<file path="src/rtl/serial_subtractor.sv">
// serial_subtractor: bit-serial two's-complement subtractor computing A - B, LSB first,
// one full-subtractor step per clock. Start/busy/done handshake; the result and its
// borrow / signed-overflow / zero flags are held until the next operation completes.
//
// Ports:
//   iClk       rising-edge clock
//   iRstN      asynchronous active-low reset
//   iStart     request, sampled only while idle
//   iA, iB     minuend / subtrahend, captured on the accepting edge
//   oBusy      high whenever the FSM is not idle
//   oDone      one-cycle pulse; result outputs are valid from this cycle on
//   oDiff      A - B modulo 2^WIDTH
//   oBorrow    final borrow-out (A < B unsigned)
//   oOverflow  signed overflow of A - B
//   oZero      oDiff == 0
module serial_subtractor #(
  parameter int unsigned WIDTH = 8
) (
  input  logic             iClk,
  input  logic             iRstN,
  input  logic             iStart,
  input  logic [WIDTH-1:0] iA,
  input  logic [WIDTH-1:0] iB,
  output logic             oBusy,
  output logic             oDone,
  output logic [WIDTH-1:0] oDiff,
  output logic             oBorrow,
  output logic             oOverflow,
  output logic             oZero
);

  localparam int unsigned CntW = $clog2(WIDTH);
  localparam logic [CntW-1:0] LastBit = CntW'(WIDTH - 1);

  typedef enum logic [1:0] {
    StIdle,
    StRun,
    StDone
  } state_e;

  state_e state_q, state_d;

  logic [WIDTH-1:0] a_q, a_d;
  logic [WIDTH-1:0] b_q, b_d;
  logic [WIDTH-1:0] res_q, res_d;
  logic             borrow_q, borrow_d;
  logic [CntW-1:0]  cnt_q, cnt_d;

  logic [WIDTH-1:0] diff_q, diff_d;
  logic             bout_q, bout_d;
  logic             ovf_q, ovf_d;
  logic             zero_q, zero_d;

  // Full-subtractor cell on the current LSBs of the operand shift registers.
  logic             a_bit, b_bit, d_bit, bout;
  logic             last_bit;
  logic [WIDTH-1:0] res_full;

  always_comb begin
    a_bit    = a_q[0];
    b_bit    = b_q[0];
    d_bit    = a_bit ^ b_bit ^ borrow_q;
    bout     = (~a_bit & b_bit) | (~(a_bit ^ b_bit) & borrow_q);
    last_bit = (state_q == StRun) && (cnt_q == LastBit);
    // Difference bits enter from the MSB side, so after WIDTH steps bit 0 sits at bit 0.
    res_full = {d_bit, res_q[WIDTH-1:1]};
  end

  // FSM: state register
  always_ff @(posedge iClk or negedge iRstN) begin
    if (!iRstN) begin
      state_q <= StIdle;
    end else begin
      state_q <= state_d;
    end
  end

  // FSM: next-state logic
  always_comb begin
    state_d = state_q;
    unique case (state_q)
      StIdle:  if (iStart) state_d = StRun;
      StRun:   if (last_bit) state_d = StDone;
      StDone:  state_d = StIdle;
      default: state_d = StIdle;
    endcase
  end

  // FSM: outputs
  always_comb begin
    oBusy = (state_q != StIdle);
    oDone = (state_q == StDone);
  end

  // Datapath next-state
  always_comb begin
    a_d      = a_q;
    b_d      = b_q;
    res_d    = res_q;
    borrow_d = borrow_q;
    cnt_d    = cnt_q;
    diff_d   = diff_q;
    bout_d   = bout_q;
    ovf_d    = ovf_q;
    zero_d   = zero_q;
    unique case (state_q)
      StIdle: begin
        if (iStart) begin
          a_d      = iA;
          b_d      = iB;
          res_d    = '0;
          borrow_d = 1'b0;
          cnt_d    = '0;
        end
      end
      StRun: begin
        a_d      = a_q >> 1;
        b_d      = b_q >> 1;
        res_d    = res_full;
        borrow_d = bout;
        if (last_bit) begin
          cnt_d  = '0;
          diff_d = res_full;
          bout_d = bout;
          // On the last step a_bit/b_bit are the operand sign bits and d_bit the result sign.
          ovf_d  = (a_bit != b_bit) && (d_bit != a_bit);
          zero_d = (res_full == '0);
        end else begin
          cnt_d = cnt_q + 1'b1;
        end
      end
      StDone:  ;
      default: ;
    endcase
  end

  always_ff @(posedge iClk or negedge iRstN) begin
    if (!iRstN) begin
      a_q      <= '0;
      b_q      <= '0;
      res_q    <= '0;
      borrow_q <= 1'b0;
      cnt_q    <= '0;
      diff_q   <= '0;
      bout_q   <= 1'b0;
      ovf_q    <= 1'b0;
      zero_q   <= 1'b0;
    end else begin
      a_q      <= a_d;
      b_q      <= b_d;
      res_q    <= res_d;
      borrow_q <= borrow_d;
      cnt_q    <= cnt_d;
      diff_q   <= diff_d;
      bout_q   <= bout_d;
      ovf_q    <= ovf_d;
      zero_q   <= zero_d;
    end
  end

  assign oDiff     = diff_q;
  assign oBorrow   = bout_q;
  assign oOverflow = ovf_q;
  assign oZero     = zero_q;

endmodule

</file>
<file path="config.mk">
export PLATFORM = ihp-sg13g2
export DESIGN_NAME = serial_subtractor
export DESIGN_NICKNAME = d
export VERILOG_FILES = /design/src/rtl/serial_subtractor.sv
export SDC_FILE = /design/constraint.sdc
export NUM_CORES = 1
export LEC_CHECK = 0
export BUFFER_PORTS_ARGS = -buffer_cell sg13g2_buf_2
export CAP_MARGIN = 20
export CORE_MARGIN = 24
export CORE_UTILIZATION = 25
export CTS_CLUSTER_SIZE = 6
export DETAILED_ROUTE_END_ITERATION = 8
export PLACE_DENSITY = 0.53
export REMOVE_ABC_BUFFERS = 1
export SYNTH_ARGS = -nofsm -noshare
export SYNTH_HDL_FRONTEND = slang
export SYNTH_SLANG_ARGS = --single-unit
</file>
<file path="constraint.sdc">
create_clock -name iClk -period 3.1 [get_ports iClk]
set_input_delay 0.31 -clock iClk [delete_from_list [all_inputs] [get_ports iClk]]
set_output_delay 0.31 -clock iClk [all_outputs]
set_load 0.02 [all_outputs]
</file>
; Word-level counts from Yosys, hierarchy flattened
; Index checks and enable logic that the tools add are counted.
[word_totals]
reg_bits = 41
in_bits = 19
[op_classes]
eq_ne = 7
reduce_logical = 9
n_addsub = 1
mux = 14
bitwise_logic = 7
[op_table]
columns = cell, count
row1 = $pmux W8 S2, 3
row2 = $mux W8, 3
row3 = $logic_not A8 Y1, 1
row4 = $mux W3, 2
row5 = $pmux W3 S2, 1
row6 = $reduce_and A2 Y1, 3
row7 = $mux W2, 2
row8 = $ne A2 B2 Y1 const B, 2
row9 = $pmux W2 S2, 1
row10 = $reduce_bool A2 Y1, 2
row11 = $add A3 B1 Y3 const B, 1
row12 = $eq A3 B3 Y1 const B, 1
row13 = $and A1 B1 Y1, 2
row14 = $eq A2 B1 Y1 const B, 1
row15 = $eq A2 B2 Y1 const B, 1
row16 = $logic_and A1 B1 Y1, 2
row17 = $logic_not A2 Y1, 1
row18 = $ne A1 B1 Y1, 2
row19 = $not A1 Y1, 2
row20 = $pmux W1 S2, 1
row21 = $xor A1 B1 Y1, 2
row22 = $mux W1, 1
row23 = $or A1 B1 Y1, 1

; Depth between registers and ports, before layout
; Gate-level depths: netlist of the first run.
[depth]
ltp_word = 5
mapped_depth = 7
ltp_nobuf = 4

; Least setup slack after synthesis of the first run
; Ideal clock, no wire load.
[synth_timing]
path_type = register -> register
start = reg state_q[0]
end = reg diff_q[4] (netlist: oDiff[4])
required_time_ns = 2.981
setup_time_ns = 0.119
path_slack_ns = 2.103
arrival_ns = 0.878
stages_incl_launch_ff = 7
synth_period_minus_slack_ns = 0.997
path_cell_list = dfrbpq_1 > buf_8 > nor2b_2 > nand4_1 > buf_4 > buf_16 > mux2_1
[synth_between]
elab_chain_len = 3
[synth_rtl]
columns = element, line_no
row1 = "start, declared", 41  ; state_e state_q, state_d;
row2 = "start signal, assigned", 72  ; state_q <= StIdle;
row3 = "start signal, assigned", 74  ; state_q <= state_d;
row4 = $eq A2 B1 Y1 (*), "64, 106"
row5 = $logic_and A1 B1 Y1, 64  ; last_bit = (state_q == StRun) && (cnt_q == LastBit);
row6 = $reduce_and A2 Y1 (no line) (*), -
row7 = "end signal, assigned", 154  ; diff_q <= diff_d;
row8 = "end, declared", 49  ; logic [WIDTH-1:0] diff_q, diff_d;
; Mark *: on every way between the ends. The rest lies on a longest branch, timed or not.
; A chain may end at the register's enable or synchronous reset.

; Worst setup path in the final report of the first run
[layout_timing]
start = reg state_q[0]
end = reg res_q[6]
[layout_between]
elab_chain_len = 3
word_cells_on_any_way = 6
[layout_rtl]
columns = element, line_no
row1 = $eq A2 B1 Y1 / $logic_not A2 Y1 (equally long branches), 106  ; unique case (state_q)
row2 = $reduce_bool A2 Y1 (no line) / $ne A2 B2 Y1 (equally long branches), -
row3 = $reduce_and A2 Y1 (no line), -
row4 = "end signal, assigned", 151  ; res_q <= res_d;
row5 = "end, declared", 45  ; logic [WIDTH-1:0] res_q, res_d;
; Several ways; a longest one is shown, not always the timed one.

==> results.txt, run 1 <==
----------------------------------------------------
[Global route]
  Maximum number of pins on one net before global-route repair ... 9
  Total routing resource utilization after global routing ... 0.0289
  GRT overflow ... 0
  Global-route wire length before repair ... 8230 um
  Vias in the first global route ... 1258
  Number of antenna violations at the first check in global routing ... 0

[Detailed routing]
  Total via count after detailed routing ... 1156
  DRT iter0 DRCs ... 55
  Via-to-Cell Ratio ... slightly above 6
  Overall routed net length ... between 5000 and 6000 um
  TritonRoute pass-1 iters ... 4
  DRC violations left ... 0
  WL Metal2 ... approximately 2700 um
  Routed Metal3 length ... 2660 um
  Post-route antenna net violation count ... 0
  Detail-routed net length per standard cell ... 28.2 um
  Metal4 layer wire length in the routed design ... 31 um

[Floorplan]
  Tapcells ... 0
  Row count ... 29
  Die outline area ... 26500 sq um
  Core box area ... 12600 sq um
  Ports placed on the boundary ... 32
  Width of the die ... 163 um
  Y dimension of the die ... about 160 um
  Initial cell density of the core ... 0.262

[Finish]
  Non-filler cells in the finished layout ... 191
  Sequential Area ... 1960 sq um
  Antenna Diode Count ... 0
  Final nets ... 212
  Final core utilization ... 0.293
  Share of layout cells above drive strength 1 ... 0.241
  Multi-input gate area in the final layout ... 1150 sq um
  Final instance area ... approximately 3700 sq um
  Area growth from synthesis to layout ... 11.7%
  Filler Cells Inserted ... between 800 and 900

[Timing]
  Highest attainable clock frequency ... 698 MHz
  Final-report max-slew violation count ... 0
  Tcrit/Tclk final ... 0.462
  Worst Clk Skew ... 3.51 ps
  Setup_tns ... 0 ps
  Final critical delay including setup and external delays ... approximately 1400 ps
  Number of hold-slack violations in the final timing report ... 0
  Number of failing setup endpoints in the final timing report ... 0
  Slew at the pin closest to its max-slew limit ... 531 ps
  Number of max-fanout violations in the final report ... 0
  Slack of the critical path ... 1670 ps
  Unrepaired setup endpoints after global routing ... no
  Hold Worst Slack ... 287 ps
  Relative max-transition margin ... 0.788

[Hold path]
  Endpoint of the worst hold path ... oOverflow$_DFFE_PN0P_
  Worst hold-check path type ... reg2reg
  Worst min-delay path startpoint ... oOverflow$_DFFE_PN0P_
  Count of cells along the worst hold path ... 2

[Power]
  PnR Total Power ... 1.83 mW
  Combinational share of power ... 0.279
  Leakage dissipation ... between 500 and 600 nW
  Clock network fraction of total power ... 0.118
  Net switching power ... 0.427 mW
  Sequential fraction of design power ... 0.603
  Power density cells ... between 400 and 500 nW/um^2
  Internal power summed over all cells ... between 1 and 1.5 mW
  Worst voltage drop across the vdd grid ... 3420 uV
  Sw Ratio ... 0.234

[Clock tree]
  Number of buffers between clock root and the deepest sink ... 2
  Resized cells post-CTS ... 0
  CTS H-tree depth ... 3
  CTS tree ... done
  Clock latency at the later pin of the worst-skew pair ... 220 ps
  Clock root buffer ... sg13g2_buf_4
  Count of hold buffers inserted by post-cts repair ... 0
  Number of buffers created by CTS ... 9
  Clock sinks ... 40
  CTS clk-pin slew, worst paths ... 40 ps
  Total setup buffers inserted after CTS ... 0

[Placed design]
  Dpl hpwl ... about 4100 um
  GPL Wtd Cong ... 0.494
  Dpl cells ... 182
  Placed cell area ... approximately 3600 sq um
  Post-placement setup slack ... 1640 ps
  IO Port Bufs ... 31

[Setup path]
  Capturing point of the worst reg2reg path ... res_q[6]$_DFFE_PN0P_
  CP Capture Type ... flip-flop
  Startpoint types ... flip-flop
  Register-to-register setup slack ... roughly 1700 ps
  Worst setup path class ... reg2reg
  Worst r2r src ... state_q[0]$_DFFE_PN0P_
  Arr. time, crit path ... 1540 ps
  Logic depth of the worst register-to-register path ... 6
  Critical path required time ... ~3200 ps
  Maximum fanout along the worst path ... 8

[Yosys]
  Sequential element share of the synthesized area ... 0.595
  Warnings from Yosys ... 1
  Average footprint of a synthesized cell ... 22.7 sq um
  Synthesis-stage register bit count ... 40
  Gate count of the mapped netlist ... 145
  Count of different cell masters after synthesis ... 24
  Post-Syn Area ... 3290 sq um

[Job]
  Count of maximum capacitance violations ... 0

[Status]
  Outcome ... complete, no violations

----------------------------------------------------
-- kinds of logic (layout without fill, tap and decap cells) --
kind of cell              after synthesis  after routing  share of synthesized area
xor gates and xnor gates                2              2                    0.00881
and+or+nand+nor                        24             24                     0.0633
muxes                                  37             37                      0.206
buffers and inverters                  19             65                     0.0567
AOI/OAI and AO/OA                      23             23                     0.0704
DFF                                    40             40                      0.595
-- flip-flops by register name, summed over array words and instances (netlist names) --
register and cells:
a_q 8, b_q 8, borrow_q 1, cnt_q 3, oBorrow 1, oDiff 8
oOverflow 1, oZero 1, res_q 7, state_q 2
-- worst max-delay path, cell delays in order (launching register included) --
cell and delay (ps):
sg13g2_dfrbpq_1 180, sg13g2_buf_1 140, sg13g2_o21ai_1 340, sg13g2_buf_1 280
sg13g2_buf_1 220, sg13g2_a22oi_1 110, sg13g2_inv_1 40
-- area by class of cell --
class                   count  share of cell area
multi-input cells          86               0.312
flip-flops and latches     40               0.532
clock buffers               9              0.0355
inverters                  11              0.0163
repair buffers             45               0.104
-- per-layer routing --
metal / track usage / vias to the layer above / part of all wire
Metal4: 0 / 0 / 0.0058
Metal2: 0.0660 / 513 / 0.50
Metal1: - / 639 / -
Metal5: 0 / - / 0
Metal3: 0.0512 / 4 / 0.49
-- cells in the final DEF, fill, tap and decap left out, drive strengths merged --
master,instances
nand2b,2
dfrbpq,40
buf,54
nor3,2
a21o,1
or2,1
inv,11
nand4,2
a22oi,11
nand2,7
nor4,1
a21oi,1
mux2,37
nor2b,4
o21ai,10
xnor2,2
nand3,1
nor2,4
-- power groups by stage --
| stage | registers (mW) | clock network (mW) | logic (mW) |
|---|---|---|---|
| after global routing | 1.12 | 0.242 | 0.567 |
| after global placement | 1.11 | 0 | 0.513 |
| after CTS | 1.11 | 0.221 | 0.523 |
| final | 1.10 | 0.216 | 0.509 |
| after floorplan | 1.12 | 0 | 0.358 |
| after detailed placement | 1.11 | 0 | 0.519 |
-- cell usage after synthesis, drive strengths merged --
cell	instances	area, sq um
dfrbpq	40	1960
mux2	37	679
a22oi	11	119
inv	11	59.9
o21ai	10	90.7
buf	8	127
nand2	7	50.8
nor2	4	29.0
nor2b	4	39.9
nand2b	2	18.1
nand4	2	21.8
nor3	2	18.1
xnor2	2	29.0
a21o	1	12.7
a21oi	1	9.07
nand3	1	9.07
nor4	1	10.9
or2	1	10.9
-- how the worst max path moves through the flow --
| stage | slack (ps) | endpoint | from | depth (start not counted) |
|---|---|---|---|---|
| 5_1_grt | 1520 | res_q[5]$_DFFE_PN0P_ | state_q[0]$_DFFE_PN0P_ | 6 |
| 6_report | 1670 | res_q[6]$_DFFE_PN0P_ | state_q[0]$_DFFE_PN0P_ | 6 |
| 3_3_place_gp | 1640 | res_q[2]$_DFFE_PN0P_ | iStart | 6 |
| 4_1_cts | 1640 | res_q[2]$_DFFE_PN0P_ | state_q[0]$_DFFE_PN0P_ | 6 |
| 3_5_place_dp | 1640 | res_q[2]$_DFFE_PN0P_ | iStart | 6 |
| 2_1_floorplan | 1550 | a_q[0]$_DFFE_PN0P_ | iStart | 2 |
No activity file was read; power rests on OpenSTA's default activity.
==> run 2: changes to the inputs <==
==> constraint.sdc (replaced) <==
create_clock -name iClk -period 1.37 [get_ports iClk]
set_input_delay 0.137 -clock iClk [delete_from_list [all_inputs] [get_ports iClk]]
set_output_delay 0.137 -clock iClk [all_outputs]
set_load 0.02 [all_outputs]
==> run 2 against run 1 <==
Net effect:
- count of clock-buffer cells in the layout unchanged
- first-iteration DRC count shrank 5.5%
- global-route usage rose by 0.079 points
- power increased by 130%
- final cell count is 2.1% higher
- worst hold slack worse by 210 ps
- sequential power increased by 130%
- critical endpoint is now a_q[1]$_DFFE_PN0P_
==> results.txt, run 2 (synthesized netlist as in run 1, its figures left out) <==
----------------------------------------------------
[Status]
  Outcome ... complete, no violations

[Detailed routing]
  DRT iter0 DRCs ... 52 (-5.5%)
  Post-route antenna net violation count ... 0 (unchanged)
  Overall routed net length ... 5330 um (-0.91%)
  Via-to-Cell Ratio ... 5.91 (-2.4%)
  TritonRoute pass-1 iters ... 4 (unchanged)
  DRC violations left ... 0 (unchanged)
  Detail-routed net length per standard cell ... 27.3 um (-2.9%)
  Total via count after detailed routing ... 1152 (-0.35%)

[Timing]
  Slack of the critical path ... 237 ps (-1430 ps)
  Number of hold-slack violations in the final timing report ... 0 (unchanged)
  Highest attainable clock frequency ... 883 MHz (+26%)
  Slew at the pin closest to its max-slew limit ... 422 ps (-109 ps)
  Final critical delay including setup and external delays ... 1130 ps (-300 ps)
  Worst Clk Skew ... 3.68 ps (+0.166 ps)
  Tcrit/Tclk final ... 0.827 (+0.365)
  Final-report max-slew violation count ... 0 (unchanged)
  Number of max-fanout violations in the final report ... 0 (unchanged)
  Hold Worst Slack ... 80.5 ps (-206 ps)
  Relative max-transition margin ... 0.832 (+0.0435)
  Number of failing setup endpoints in the final timing report ... 0 (unchanged)
  Unrepaired setup endpoints after global routing ... no
  Setup_tns ... 0 ps (unchanged)

[Global route]
  GRT overflow ... 0 (unchanged)
  Vias in the first global route ... 1282 (+1.9%)
  Number of antenna violations at the first check in global routing ... 0 (unchanged)
  Global-route wire length before repair ... 8370 um (+1.7%)
  Total routing resource utilization after global routing ... 0.0297 (+0.000789)
  Maximum number of pins on one net before global-route repair ... 9 (unchanged)

[Finish]
  Non-filler cells in the finished layout ... 195 (+2.1%)
  Antenna Diode Count ... 0 (unchanged)
  Most used cells in the layout excluding fill and tap cells ... sg13g2_dfrbpq_1 (40), sg13g2_buf_2 (34), sg13g2_mux2_1 (33)
  Filler Cells Inserted ... 841 (+1.2%)
  Most common cell after layout, fill and taps aside ... sg13g2_dfrbpq_1
  Area growth from synthesis to layout ... 13.8%
  Final core utilization ... 0.298 (+0.00534)
  Share of layout cells above drive strength 1 ... 0.262 (+0.0207)
  Final nets ... 216 (+1.9%)

[Clock tree]
  Number of buffers between clock root and the deepest sink ... 2 (unchanged)
  Clock root buffer ... sg13g2_buf_4
  Resized cells post-CTS ... 0 (unchanged)
  CTS clk-pin slew, worst paths ... 40 ps (about the same)
  Clock latency at the later pin of the worst-skew pair ... 230 ps (about the same)
  CTS H-tree depth ... 3 (unchanged)
  Total setup buffers inserted after CTS ... 0 (unchanged)
  Clock sinks ... 40 (unchanged)
  Number of buffers created by CTS ... 9 (unchanged)
  CTS tree ... done
  Count of hold buffers inserted by post-cts repair ... 0 (unchanged)

[Setup path]
  CP Capture Type ... flip-flop
  Capturing point of the worst reg2reg path ... a_q[1]$_DFFE_PN0P_
  Startpoint types ... flip-flop
  Worst setup path class ... reg2reg
  Logic depth of the worst register-to-register path ... 4 (-2)
  Worst r2r src ... state_q[0]$_DFFE_PN0P_
  Maximum fanout along the worst path ... 7 (-1)
  Buffers plus inverters on the worst setup path ... 2 (-2)
  Critical path, cell by cell ... o21ai_1 -> buf_8 -> buf_8 -> mux2_1
  Critical path required time ... 1480 ps (-1720 ps)
  Crit. Startpoint ... state_q[0]$_DFFE_PN0P_
  Most repeated library cell on the critical path ... sg13g2_buf_8
  Register-to-register setup slack ... 240 ps (-1430 ps)
  Arr. time, crit path ... 1250 ps (-290 ps)
  Max incr delay on CP ... 370 ps (+30 ps)
  Worst path top cell family by delay ... compound AO/OA/AOI/OAI gates
  Cell with the largest stage delay on the worst path ... sg13g2_o21ai_1

[Power]
  Leakage dissipation ... 569 nW (-0.90%)
  Worst voltage drop across the vdd grid ... 7980 uV (+130%)
  Power density cells ... 1120 nW/um^2 (+130%)

[Floorplan]
  Row count ... 29 (unchanged)
  Y dimension of the die ... 163 um (unchanged)
  Tapcells ... 0 (unchanged)
  Width of the die ... 163 um (unchanged)
  Ports placed on the boundary ... 32 (unchanged)
  Core box area ... 12600 sq um (unchanged)
  Initial cell density of the core ... 0.262 (unchanged)
  Die outline area ... 26500 sq um (unchanged)

[Job]
  Count of maximum capacitance violations ... 0 (unchanged)

[Hold path]
  Worst hold-check path type ... in2async

[Placed design]
  GPL Wtd Cong ... 0.491 (-0.63%)
  Dpl hpwl ... 4090 um (-0.69%)
  Dpl cells ... 186 (+2.2%)
  IO Port Bufs ... 31 (unchanged)
  Post-placement setup slack ... 247 ps (-1390 ps)

----------------------------------------------------
[run 2: cell count changes in the layout (fill, tap and decap cells not counted)]
cell / delta
sg13g2_buf_8: +2
sg13g2_buf_1: -1
sg13g2_buf_2: +3
[run 2: how the worst max path moves through the flow]
| stage | depth (start not counted) | end | slack [ps] |
|---|---|---|---|
| final | 4 | a_q[1]$_DFFE_PN0P_ | 240 |
| after global placement | 4 | a_q[6]$_DFFE_PN0P_ | 300 |
| after CTS | 4 | a_q[1]$_DFFE_PN0P_ | 220 |
| after global routing | 4 | cnt_q[2]$_DFFE_PN0P_ | 150 |
| after detailed placement | 4 | a_q[1]$_DFFE_PN0P_ | 250 |
| after floorplan | 2 | a_q[0]$_DFFE_PN0P_ | -120 |
[run 2: area by class of cell]
class / instances / area [sq um] / area share
Multi-Input combinational cell: 86 / 1150 / 0.306
Inverter: 11 / 59.9 / 0.0160
Sequential cell: 40 / 1960 / 0.523
Clock buffer: 9 / 131 / 0.0349
Timing Repair Buffer: 49 / 450 / 0.120
[run 2: metal layers]
layer,wire (um),vias to the layer above,global-route usage
Metal1,-,644,-
Metal2,2670,504,0.0672
Metal3,2650,4,0.0531
Metal4,18,0,0
Metal5,0,-,0
[run 2: power by group]
part	switching, mW	total, mW	internal [mW]
Combinational	0.497	1.19	0.697
Clock	0.249	0.490	0.240
Sequential	0.235	2.50	2.26
[run 2: worst reg2reg max path, delay by kind of cell, from the launching register on]
family	cells	stage delay [ps]
AO/OA/AOI/OAI	1	370
multiplexers	1	150
buffers and inverters	2	280
flip-flops	1	220
[run 2: stage by stage]
step | instance area, sq um | total power [mW]
final | 3750 | 4.18
after global routing | 3750 | 4.44
after CTS | 3750 | 4.23
after detailed placement | 3620 | 3.74
after global placement | 3620 | 3.73
after floorplan | 3170 | 3.34
==> run 3: changes to the inputs <==
--- a/config.mk
+++ b/config.mk
@@ -11,7 +11,7 @@
 export CORE_UTILIZATION = 25
 export CTS_CLUSTER_SIZE = 6
 export DETAILED_ROUTE_END_ITERATION = 8
-export PLACE_DENSITY = 0.53
+export PLACE_DENSITY = 0.54
 export REMOVE_ABC_BUFFERS = 1
 export SYNTH_ARGS = -nofsm -noshare
 export SYNTH_HDL_FRONTEND = slang
==> constraint.sdc (replaced) <==
create_clock -name iClk -period 0.9 [get_ports iClk]
set_input_delay 0.09 -clock iClk [delete_from_list [all_inputs] [get_ports iClk]]
set_output_delay 0.09 -clock iClk [all_outputs]
set_load 0.02 [all_outputs]
==> run 3 against run 2 <==
Net effect:
- critical path depth up 1
- power grew 57%
- count of clock-buffer cells in the layout stayed put
- sequential cell count is the same
- combinational power grew 74%
- first-iteration DRC count grew 15%
- final cell count up 4.6%
- clock power rose by 51%
- critical path type unchanged
- maximum frequency is 33% higher
==> results.txt, run 3 (synthesized netlist as in run 1, its figures left out) <==
----------------------------------------------------
[Detailed routing]
  DRT iter0 DRCs ... 60 (+15%)
  Post-route antenna net violation count ... 0 (unchanged)
  TritonRoute pass-1 iters ... 4 (unchanged)
  Via-to-Cell Ratio ... 5.84 (-1.1%)
  Detail-routed net length per standard cell ... 26.7 um (-2.3%)
  Metal4 layer wire length in the routed design ... 10 um (-44%)
  WL Metal2 ... 2770 um (+4.0%)
  Routed Metal3 length ... 2670 um (+0.72%)
  Overall routed net length ... 5450 um (+2.2%)
  Total via count after detailed routing ... 1192 (+3.5%)
  DRC violations left ... 0 (unchanged)

[Clock tree]
  Number of buffers between clock root and the deepest sink ... 2 (unchanged)
  Clock root buffer ... sg13g2_buf_4
  CTS clk-pin slew, worst paths ... 40 ps (about the same)
  Count of hold buffers inserted by post-cts repair ... 0 (unchanged)
  Number of buffers created by CTS ... 9 (unchanged)
  CTS tree ... done
  Clock latency at the later pin of the worst-skew pair ... 220 ps (about the same)
  CTS H-tree depth ... 3 (unchanged)
  Clock sinks ... 40 (unchanged)

[Timing]
  Number of hold-slack violations in the final timing report ... 0 (unchanged)
  Final critical delay including setup and external delays ... 854 ps (-279 ps)
  Tcrit/Tclk final ... 0.949 (+0.122)
  Number of max-fanout violations in the final report ... 0 (unchanged)
  Hold Worst Slack ... 88.9 ps (+8.35 ps)
  Unrepaired setup endpoints after global routing ... yes
  Final-report max-slew violation count ... 0 (unchanged)
  Slew at the pin closest to its max-slew limit ... 222 ps (-200 ps)
  Relative max-transition margin ... 0.911 (+0.0798)
  Highest attainable clock frequency ... 1170 MHz (+33%)
  Number of failing setup endpoints in the final timing report ... 0 (unchanged)
  Setup_tns ... 0 ps (unchanged)
  Worst Clk Skew ... 3.67 ps (-0.00719 ps)
  Slack of the critical path ... 46.1 ps (-191 ps)

[Finish]
  Area growth from synthesis to layout ... 18.4%
  Antenna Diode Count ... 0 (unchanged)
  Most used cells in the layout excluding fill and tap cells ... sg13g2_buf_2 (40), sg13g2_dfrbpq_1 (38), sg13g2_mux2_1 (33)
  Sequential Area ... 1960 sq um (+0.19%)
  Multi-input gate area in the final layout ... 1150 sq um (+0.47%)
  Non-filler cells in the finished layout ... 204 (+4.6%)
  Final core utilization ... 0.310 (+0.0123)
  Filler Cells Inserted ... 844 (+0.36%)
  Share of layout cells above drive strength 1 ... 0.314 (+0.0522)
  Most common cell after layout, fill and taps aside ... sg13g2_buf_2
  Final nets ... 225 (+4.2%)

[Global route]
  Number of antenna violations at the first check in global routing ... 0 (unchanged)
  Most Used Layer, Global Route ... Metal2
  Vias in the first global route ... 1289 (+0.55%)
  Maximum number of pins on one net before global-route repair ... 9 (unchanged)
  GRT overflow ... 0 (unchanged)
  Total routing resource utilization after global routing ... 0.0293 (-0.000451)
  Metal2 track utilization from global routing ... 0.0653 (-0.00189)
  Global-route wire length before repair ... 8270 um (-1.3%)
  Global-route track usage on Metal3 ... 0.0529 (-0.000133)
  Metal4 Usage GRT ... 0 (unchanged)

[Placed design]
  Post-placement setup slack ... -21.5 ps (-269 ps)
  Dpl hpwl ... 4210 um (+3.2%)
  Dpl cells ... 193 (+3.8%)
  GPL Wtd Cong ... 0.500 (+1.9%)
  IO Port Bufs ... 31 (unchanged)

[Power]
  Leakage dissipation ... 559 nW (-1.8%)
  Worst voltage drop across the vdd grid ... 14900 uV (+87%)
  Power density cells ... 1680 nW/um^2 (+50%)

[Status]
  Outcome ... complete, no violations

[Hold path]
  Worst hold-check path type ... in2reg

[Setup path]
  Critical path, cell by cell ... nor2b_2 -> nand4_1 -> buf_4 -> buf_8 -> mux2_2
  Startpoint types ... flip-flop
  Arr. time, crit path ... 960 ps (-290 ps)
  Max incr delay on CP ... 200 ps (-170 ps)
  CP Capture Type ... flip-flop
  Register-to-register setup slack ... 50 ps (-190 ps)
  Critical path required time ... 1010 ps (-470 ps)
  Worst setup path class ... reg2reg
  Maximum fanout along the worst path ... 5 (-2)
  Cell with the largest stage delay on the worst path ... sg13g2_dfrbpq_2

[Floorplan]
  Tapcells ... 0 (unchanged)
  Row count ... 29 (unchanged)
  Y dimension of the die ... 163 um (unchanged)
  Initial cell density of the core ... 0.262 (unchanged)
  Die outline area ... 26500 sq um (unchanged)
  Core box area ... 12600 sq um (unchanged)
  Ports placed on the boundary ... 32 (unchanged)
  Width of the die ... 163 um (unchanged)

[Job]
  Count of maximum capacitance violations ... 0 (unchanged)

----------------------------------------------------
==> run 3: path summary, 6_finish.rpt <==
check / startpoint / cells after the start / to
max in group asynchronous: iRstN / 2 / state_q[0]$_DFFE_PN0P_
max reg2reg: state_q[0]$_DFFE_PN0P_ / 5 / oDiff[0]$_DFFE_PN0P_
min: iB[7] / 3 / b_q[7]$_DFFE_PN0P_
max: state_q[0]$_DFFE_PN0P_ / 5 / oDiff[0]$_DFFE_PN0P_
min reg2reg: oOverflow$_DFFE_PN0P_ / 2 / oOverflow$_DFFE_PN0P_
min in group asynchronous: iRstN / 1 / res_q[3]$_DFFE_PN0P_
==> run 3: critical path: cells and delay by family, from the launching register on <==
| family | cells | cell delay [ps] |
|---|---|---|
| and+or+nand+nor | 2 | 210 |
| DFF | 1 | 200 |
| buffers and inverters | 2 | 190 |
| muxes | 1 | 140 |
==> run 3: repair_timing <==
action | CTS | global route
gates resized for setup | 2 | 4
pin swaps | 0 | 1
setup buffers | 1 | 1
endpoints found under the setup margin | 7 | 35
gates cloned | 0 | 0
==> run 3: power breakdown <==
part | switching (mW) | internal, mW
Combinational | 0.860 | 1.21
Clock | 0.373 | 0.366
Sequential | 0.284 | 3.45
==> run 3: area by class of cell <==
| class | count | share of cell area |
|---|---|---|
| repair buffers | 58 | 0.152 |
| multi-input cells | 86 | 0.296 |
| clock buffers | 9 | 0.0335 |
| flip-flops and latches | 40 | 0.503 |
| inverters | 11 | 0.0153 |
==> run 3: metal layers <==
| metal | vias up | part of all wire |
|---|---|---|
| Metal1 | 664 | - |
| Metal5 | - | 0 |
| Metal2 | 524 | 0.51 |
| Metal4 | 0 | 0.0018 |
| Metal3 | 4 | 0.49 |
==> run 3: metrics by stage <==
step | cell area (sq um) | power [mW]
2_1_floorplan | 3170 | 5.09
3_3_place_gp | 3730 | 5.83
3_5_place_dp | 3730 | 5.85
4_1_cts | 3880 | 6.63
5_1_grt | 3900 | 6.92
6_report | 3900 | 6.55
